$ cat src/rtl/mem_port_arbiter.sv
// mem_port_arbiter: shares one external memory port between the instruction
// fetch requester (read-only) and the MEM-stage data requester (read/write).
// Optional ack watchdog is compiled in with the ARB_TIMEOUT_EN macro.
module mem_port_arbiter #(
    parameter int unsigned ADDR_W       = 64,
    parameter int unsigned DATA_W       = 64,
    parameter int unsigned MAX_D_STREAK = 4,
    parameter int unsigned TIMEOUT      = 255
) (
    input  logic                clk,
    input  logic                rst,
    input  logic                i_req_i,
    input  logic [ADDR_W-1:0]   i_addr_i,
    input  logic                i_kill_i,
    output logic                i_done_o,
    output logic [DATA_W-1:0]   i_rdata_o,
    input  logic                d_req_i,
    input  logic                d_we_i,
    input  logic [ADDR_W-1:0]   d_addr_i,
    input  logic [DATA_W-1:0]   d_wdata_i,
    input  logic [DATA_W/8-1:0] d_wstrb_i,
    output logic                d_done_o,
    output logic [DATA_W-1:0]   d_rdata_o,
    output logic                mem_req_o,
    output logic                mem_we_o,
    output logic [ADDR_W-1:0]   mem_addr_o,
    output logic [DATA_W-1:0]   mem_wdata_o,
    output logic [DATA_W/8-1:0] mem_wstrb_o,
    input  logic                mem_ack_i,
    input  logic [DATA_W-1:0]   mem_rdata_i,
    output logic                mem_err_o,
    output logic                stall_if_o,
    output logic                stall_mem_o
);

    localparam int unsigned STRB_W = DATA_W / 8;
    localparam int unsigned SK_W   = $clog2(MAX_D_STREAK + 1);

    localparam logic [1:0] ST_IDLE   = 2'd0;
    localparam logic [1:0] ST_BUSY_I = 2'd1;
    localparam logic [1:0] ST_BUSY_D = 2'd2;
    localparam logic [1:0] ST_RESP   = 2'd3;

    logic [1:0]        state_q,  state_d;
    logic              req_q,    req_d;
    logic              we_q,     we_d;
    logic [ADDR_W-1:0] addr_q,   addr_d;
    logic [DATA_W-1:0] wdata_q,  wdata_d;
    logic [STRB_W-1:0] wstrb_q,  wstrb_d;
    logic [SK_W-1:0]   streak_q, streak_d;
    logic              kill_q,   kill_d;
    logic              i_done_q, i_done_d;
    logic              d_done_q, d_done_d;
    logic [DATA_W-1:0] i_rdata_q, i_rdata_d;
    logic [DATA_W-1:0] d_rdata_q, d_rdata_d;

    logic              fetch_ok_c;
    logic              streak_full_c;
    logic              timeout_hit_c;
    logic [DATA_W-1:0] fin_data_c;

`ifdef ARB_TIMEOUT_EN
    localparam int unsigned TO_W = ($clog2(TIMEOUT + 1) > 8) ? $clog2(TIMEOUT + 1) : 8;

    logic [TO_W-1:0] to_q, to_d;
    logic            err_q, err_d;

    // Watchdog: count un-acked BUSY cycles, cleared while idle so it starts at 0 in BUSY
    always_comb begin
        to_d          = to_q;
        err_d         = err_q;
        timeout_hit_c = 1'b0;
        if ((state_q == ST_BUSY_I) || (state_q == ST_BUSY_D)) begin
            if (!mem_ack_i) begin
                if (to_q == TO_W'(TIMEOUT - 1)) begin
                    timeout_hit_c = 1'b1;
                    err_d         = 1'b1;
                end else begin
                    to_d = to_q + TO_W'(1);
                end
            end
        end else begin
            to_d = '0;
        end
    end

    // Watchdog registers; error flag is sticky until reset
    always_ff @(posedge clk) begin
        if (!rst) begin
            to_q  <= '0;
            err_q <= 1'b0;
        end else begin
            to_q  <= to_d;
            err_q <= err_d;
        end
    end

    assign mem_err_o = err_q;
`else
    assign timeout_hit_c = 1'b0;
    assign mem_err_o     = 1'b0;
`endif

    // Arbitration, transaction sequencing and response capture
    always_comb begin
        state_d   = state_q;
        req_d     = req_q;
        we_d      = we_q;
        addr_d    = addr_q;
        wdata_d   = wdata_q;
        wstrb_d   = wstrb_q;
        streak_d  = streak_q;
        kill_d    = kill_q;
        i_done_d  = 1'b0;
        d_done_d  = 1'b0;
        i_rdata_d = i_rdata_q;
        d_rdata_d = d_rdata_q;

        fetch_ok_c    = i_req_i & ~i_kill_i;
        streak_full_c = (streak_q == SK_W'(MAX_D_STREAK));
        fin_data_c    = mem_ack_i ? mem_rdata_i : '0;

        case (state_q)
            ST_IDLE: begin
                if (d_req_i && !(fetch_ok_c && streak_full_c)) begin
                    state_d = ST_BUSY_D;
                    req_d   = 1'b1;
                    we_d    = d_we_i;
                    addr_d  = d_addr_i;
                    wdata_d = d_wdata_i;
                    wstrb_d = d_wstrb_i;
                    kill_d  = 1'b0;
                    if (i_req_i) begin
                        streak_d = streak_full_c ? streak_q : streak_q + SK_W'(1);
                    end else begin
                        streak_d = '0;
                    end
                end else if (fetch_ok_c) begin
                    state_d  = ST_BUSY_I;
                    req_d    = 1'b1;
                    we_d     = 1'b0;
                    addr_d   = i_addr_i;
                    wdata_d  = '0;
                    wstrb_d  = '0;
                    kill_d   = i_kill_i;
                    streak_d = '0;
                end
            end
            ST_BUSY_I, ST_BUSY_D: begin
                kill_d = kill_q | ((state_q == ST_BUSY_I) & i_kill_i);
                if (mem_ack_i || timeout_hit_c) begin
                    state_d = ST_RESP;
                    req_d   = 1'b0;
                    if (state_q == ST_BUSY_I) begin
                        if (!kill_d) begin
                            i_done_d  = 1'b1;
                            i_rdata_d = fin_data_c;
                        end
                    end else begin
                        d_done_d  = 1'b1;
                        d_rdata_d = fin_data_c;
                    end
                end
            end
            default: begin
                state_d = ST_IDLE;
                kill_d  = 1'b0;
            end
        endcase
    end

    // State and output registers
    always_ff @(posedge clk) begin
        if (!rst) begin
            state_q   <= ST_IDLE;
            req_q     <= 1'b0;
            we_q      <= 1'b0;
            addr_q    <= '0;
            wdata_q   <= '0;
            wstrb_q   <= '0;
            streak_q  <= '0;
            kill_q    <= 1'b0;
            i_done_q  <= 1'b0;
            d_done_q  <= 1'b0;
            i_rdata_q <= '0;
            d_rdata_q <= '0;
        end else begin
            state_q   <= state_d;
            req_q     <= req_d;
            we_q      <= we_d;
            addr_q    <= addr_d;
            wdata_q   <= wdata_d;
            wstrb_q   <= wstrb_d;
            streak_q  <= streak_d;
            kill_q    <= kill_d;
            i_done_q  <= i_done_d;
            d_done_q  <= d_done_d;
            i_rdata_q <= i_rdata_d;
            d_rdata_q <= d_rdata_d;
        end
    end

    assign mem_req_o   = req_q;
    assign mem_we_o    = we_q;
    assign mem_addr_o  = addr_q;
    assign mem_wdata_o = wdata_q;
    assign mem_wstrb_o = wstrb_q;
    assign i_done_o    = i_done_q;
    assign d_done_o    = d_done_q;
    assign i_rdata_o   = i_rdata_q;
    assign d_rdata_o   = d_rdata_q;

    // Pipeline stall requests are combinational so the done cycle releases the stage
    assign stall_if_o  = i_req_i & ~i_done_q & ~i_kill_i;
    assign stall_mem_o = d_req_i & ~d_done_q;

endmodule

$ cat config.mk
export PLATFORM = ihp-sg13g2
export DESIGN_NAME = mem_port_arbiter
export DESIGN_NICKNAME = d
export VERILOG_FILES = /design/src/rtl/mem_port_arbiter.sv
export SDC_FILE = /design/constraint.sdc
export NUM_CORES = 1
export LEC_CHECK = 0
export ABC_AREA = 1
export ABC_CLOCK_PERIOD_IN_PS = 1300
export BUFFER_PORTS_ARGS = -buffer_cell sg13g2_buf_2
export CORE_MARGIN = 30
export CORE_UTILIZATION = 30
export DETAILED_ROUTE_END_ITERATION = 8
export MAX_ROUTING_LAYER = Metal4
export PLACE_DENSITY = 0.61
export RECOVER_POWER = 25
export SYNTH_ARGS = -nofsm -noshare
export SYNTH_HDL_FRONTEND = slang
export SYNTH_SLANG_ARGS = --single-unit
$ cat constraint.sdc
create_clock -name clk -period 1.3 [get_ports clk]
set_input_delay 0.065 -clock clk [delete_from_list [all_inputs] [get_ports clk]]
set_output_delay 0.065 -clock clk [all_outputs]
set_load 0.01 [all_outputs]
Word level (Yosys, flattened, before mapping). Index checks and enable logic that the tools add are counted.

Register bits after elaboration: 274. Input port bits: 271. Output and inout bits: 271. Logic and storage cells: 70.

Add/subtract/negate cells: 1. Equal/unequal tests: 6. Mux-type cells: 25. Bitwise logic cells: 11. Reductions and logical operators: 15.

Operators with widths (number): two-way mux 64 bit (4); two-way mux 8 bit (2); two-way mux 3 bit (4); AND reduction 3 bit (4); two-way mux 1 bit (9); AND reduction 4 bit (2); two-way mux 2 bit (3); inequality test 3 bit (second input constant) (2); AND 1 bit (5); NOT 1 bit (5); case mux 1 bit (2 select lines) (2); case mux 2 bit (2 select lines) (1); AND reduction 2 bit (2); nonzero test 2 bit (2); adder 3 x 1 -> 3 bit (second input constant) (1); equality test 3 bit (second input constant) (1); equality test 2 x 1 -> 1 bit (second input constant) (1); equality test 2 bit (second input constant) (1); logical AND 1 bit (2); zero test 2 bit (1); inequality test 2 bit (second input constant) (1); OR reduction 2 bit (1); zero test 1 bit (1); bitwise OR 1 bit (1).

Longest topological paths before layout.
Depth in word-level cells: 7. Depth in mapped cells: 10. Gate-level depth less buffers: 8.

Worst setup path before layout. No wires, ideal clock.

Path kind: reg2reg. Start: reg state_q[0]. End: reg i_done_q, in the netlist i_done_o. Setup time: 0.117 ns. Arrival: 0.822 ns. Data required time: 1.183 ns. Path slack: 0.361 ns. Cell stages (with the launch flop): 8. Buffers on the path: 2. Clock period less this slack: 0.939 ns. Cells stage by stage: dfrbpq_1 -> inv_1 -> nor2_2 -> inv_1 -> nor4_2 -> buf_2 -> buf_8 -> and2_1.

Longest elaborated chain between the ends: 4. Elaborated cells between the ends (all ways): 7. Classes of those cells: eq/ne (2); mux (1); bitwise (2); reduce/logical (2).

Ends and longest elaborated chain: from (decl) (RTL line 44) `logic [1:0] state_q, state_d;`; from (signal assigned) (RTL line 188) `state_q <= state_d;`; equality test 2 x 1 -> 1 bit (RTL line 123, 150, 154); AND 1 bit (RTL line 150) `kill_d = kill_q | ((state_q == ST_BUSY_I) & i_kill_i);`; bitwise OR 1 bit (RTL line 150); two-way mux 1 bit (RTL line 155) `if (!kill_d) begin`; to (signal assigned) (RTL line 196) `i_done_q <= i_done_d;`; to (decl) (RTL line 52) `logic i_done_q, i_done_d;`.

Several ways; a longest one is shown, not always the timed one. A chain may end at the register's enable or synchronous reset.

Worst setup path after layout.
Start: reg state_q[0]. End: reg wdata_q[1], in the netlist mem_wdata_o[1].

Longest elaborated chain between the ends: 2.

Ends and longest elaborated chain: zero test 2 bit (RTL line 123) `case (state_q)`; AND reduction 2 bit (no source line); to (signal assigned) (RTL line 192) `wdata_q <= wdata_d;`; to (decl) (RTL line 48) `logic [DATA_W-1:0] wdata_q, wdata_d;`.

No other way between the ends.

==> Implementation_results.wiki <==
{| class="wikitable"
! Metric !! Value
|-
| Result of the run || complete, no violations
|-
| Share of power burned in the clock network || 30.9%
|-
| Leakage power of the design || 2600 nW
|-
| DP HPWL || between 60000 and 70000 um
|-
| Worst Reg2Reg Path Length in Cells || 9
|-
| Number of failing setup endpoints in the final timing report || 0
|-
| Shortest period the worst path allows || 1.25 ns
|-
| Worst reg2reg endpoint || mem_wdata_o[1]
|-
| Fraction of power spent switching nets || 21.3%
|-
| Cell area after synthesis || 22100 sq um
|-
| Combinational cell fraction of total power || 16.4%
|-
| Overall Global Routing Usage || a little over an eighth
|-
| Cell Int Power || 19.6 mW
|-
| Register bit count reported by yosys || ~270
|-
| Sequential area share after synthesis || about 61%
|-
| Max-slew headroom at the worst pin || 91.9%
|-
| Maximum clock frequency || 0.798 GHz
|-
| Routed length per placed instance || 33.5 um
|-
| Count of different cell masters after synthesis || 26
|-
| Launch point of the worst hold path || i_req_i
|-
| CTS buffer count || 44
|-
| Worst Setup End Kind || register
|-
| Final clock period utilization by the worst path || a little over nine tenths
|-
| Top-level port count || 542
|-
| Antenna violations before repair || 0
|-
| Crit Path Category || register to register
|-
| WP data required || 1.48 ns
|-
| Yosys warning total || 1
|-
| Final routed DRC violation total || 0
|-
| Initial core utilization || 30.4%
|-
| First-pass GRT wire length || 118000 um
|-
| Number of hold violations in the final report || 0
|-
| WL Metal2 || 37900 um
|-
| Clk Tree Root Cell || sg13g2_buf_8
|-
| Slew at the pin with the worst max-slew slack || 0.203 ns
|-
| Startpoint of the worst-slack reg-to-reg timing path || state_q[0]
|-
| Vias after detailed routing || about 13000
|-
| Antenna diodes || 0
|-
| Number of max-fanout violations in the final report || 0
|-
| Unrepaired setup endpoints after global routing || yes
|-
| Clock Skews || 0.00845 ns
|-
| Tap cell instance count || 0
|-
| Final non-filler cell area || between 30000 and 40000 sq um
|-
| Row Count || 71
|-
| Post-placement cell area || around 30000 sq um
|-
| Cells after Synth || between 1000 and 1500
|-
| Area of the core || roughly 73000 sq um
|-
| Uppermost routed layer || Metal4
|-
| DIE WIDTH || ~330 um
|-
| Post-Place Cells || 2165
|-
| Final std cells w/o fill || 2489
|-
| Hold path depth || 5
|-
| Critical Path AT || 1.43 ns
|-
| Detail Route Metal4 WL || approximately 3300 um
|-
| Maximum VDD drop || ~0.013 V
|-
| DRC marker count from the first detailed-route iteration || 670
|-
| Clock Pin Slew Worst Setup and Hold Paths || about 0.03 ns
|-
| Pre-antenna DRT Iters || 5
|-
| Maximum number of buffers from clock root to sink || 3
|-
| TritonCTS clock tree || done
|-
| Avg Inst Size Synth || about 18 sq um
|-
| Clock insertion delay at the later pin of the skew report || 0.32 ns
|-
| Leading cell types in the layout, fill and taps excluded || sg13g2_buf_2, sg13g2_a21oi_1, sg13g2_dfrbpq_1, sg13g2_tiehi, sg13g2_dlygate4sd3_1
|-
| Setup slack on the worst flop-to-flop path || around 0.047 ns
|-
| Deepest level of the CTS H-tree || 3
|-
| CP max FO || 8
|-
| Die area || 110000 sq um
|-
| Fin. max-slew vios || 0
|-
| Final RePlAce weighted congestion || 0.834
|-
| Pin count of the biggest net entering global routing || 9
|-
| IO Port Bufs || 540
|-
| Final #Nets || between 2000 and 3000
|-
| Number of nets with antenna violations after routing || 0
|-
| CP Launch Type || register
|-
| Routed length on Metal3 || 42200 um
|-
| Fraction of final layout cells sized beyond drive strength 1 || 22.3%
|-
| Total of max-cap violations || 0
|-
| Worst Hold Endpoint || streak_q[2]
|-
| DIE HEIGHT || between 300 and 400 um
|-
| Routed WL || 83400 um
|-
| Proportion of power drawn by flip-flops and latches || 52.7%
|-
| # fillers || between 4000 and 5000
|-
| Type of the most critical hold path || input pin to register
|-
| Residual overflow from global routing || 0
|-
| CTS Sinks || 274
|-
| Area Growth Syn to Fin || 62.3%
|-
| Post-DR vias/cell || 5.42
|-
| Number of global-route vias before repair || 14300
|-
| Most common library cell in the layout ignoring fill and taps || sg13g2_buf_2
|-
| Switch Pwr || 5.32 mW
|-
| Power per Cell Area || 694 nW/um^2
|}
cell usage after synthesis (all sizes together):
master,n,area (sq um)
buf,112,1400
nor4,2,32.7
inv,80,443
tielo,1,7.26
dfrbpq,274,13400
nor3,2,18.1
xnor2,1,14.5
nand2,85,621
nor2,83,610
and2,1,9.07
nand2b,3,27.2
o21ai,265,2400
nand3,2,18.1
nor2b,2,18.1
a21oi,338,3070
tiehi,1,7.26
nand4,1,10.9
area by class of cell:
class	count	area, sq um	share of cell area [%]
Timing Repair Buffer	1025	11100	31.0
Inverter	80	443	1.23
Tie cell	275	2000	5.55
Sequential cell	274	13400	37.4
Clock buffer	50	2070	5.77
Multi-Input combinational cell	785	6850	19.1
cells by family after synthesis:
| logic type | after synthesis | share of synthesized area (%) |
|---|---|---|
| AO/OA/AOI/OAI | 603 | 24.7 |
| flip-flops | 274 | 60.6 |
| buffers and inverters | 192 | 8.32 |
| AND/OR/NAND/NOR | 181 | 6.16 |
| other | 2 | 0.0656 |
| XOR/XNOR | 1 | 0.0656 |
flip-flops by register name, summed over array words and instances (netlist names):
register     count
mem_wdata_o     64
d_done_o         1
mem_wstrb_o      8
mem_req_o        1
i_rdata_o       64
streak_q         3
state_q          2
mem_we_o         1
kill_q           1
d_rdata_o       64
mem_addr_o      64
i_done_o         1
worst max-delay path by stage:
| stage | start | end | slack [ns] | depth (start not counted) |
|---|---|---|---|---|
| 2_1_floorplan | state_q[0] | i_done_o | 0.36 | 7 |
| 3_3_place_gp | state_q[0] | mem_addr_o[60] | 0.12 | 8 |
| 3_5_place_dp | state_q[1] | d_rdata_o[14] | -0.05 | 10 |
| 4_1_cts | state_q[0] | mem_addr_o[38] | 0.05 | 8 |
| 5_1_grt | state_q[0] | mem_wdata_o[1] | -0.05 | 9 |
| 6_report | state_q[0] | mem_wdata_o[1] | 0.05 | 9 |
timing repair:
action | CTS | global route
gates resized for setup | 4 | 18
pin swaps | 0 | 1
hold endpoints to repair | 269 | 0
setup buffers | 0 | 7
endpoints found under the setup margin | 11 | 82
hold buffers | 267 | 0
per-stage QoR:
step	power [mW]	utilization (%)	TNS [ns]	worst slack (ns)	hold WS (ns)
2_1_floorplan	14.9	-	0	0.361	0.163
3_3_place_gp	16.6	40.7	0	0.123	0.243
3_5_place_dp	16.7	40.7	-0.194	-0.0494	0.245
4_1_cts	24.9	49.5	0	0.0469	0.00246
5_1_grt	25.7	49.4	-0.459	-0.0483	0.0230
6_report	25.0	49.4	0	0.0471	0.0477
critical path, cell delays in order, from the launching register on:
cell and delay [ns]:
sg13g2_dfrbpq_1 0.17, sg13g2_inv_1 0.05, sg13g2_nand2_1 0.11, sg13g2_a21oi_2 0.14, sg13g2_buf_2 0.12, sg13g2_buf_8 0.09
sg13g2_buf_8 0.08, sg13g2_buf_2 0.14, sg13g2_o21ai_1 0.10, sg13g2_nor2_1 0.11
power by group through the flow:
| stage | Combinational (mW) | Sequential [mW] | Clock (mW) |
|---|---|---|---|
| floorplan | 1.54 | 13.3 | 0 |
| global placement | 3.46 | 13.2 | 0 |
| detailed placement | 3.49 | 13.2 | 0 |
| CTS | 4.03 | 13.1 | 7.79 |
| global route | 4.43 | 13.2 | 8.09 |
| finish | 4.10 | 13.1 | 7.71 |
routing by layer:
metal / GRT usage (%) / vias to the layer above
Metal1: - / 6697
Metal4: 0.433 / 0
Metal3: 17.3 / 431
Metal2: 20.6 / 6367
Metal5: - / -
No activity file was read; power rests on OpenSTA's default activity.
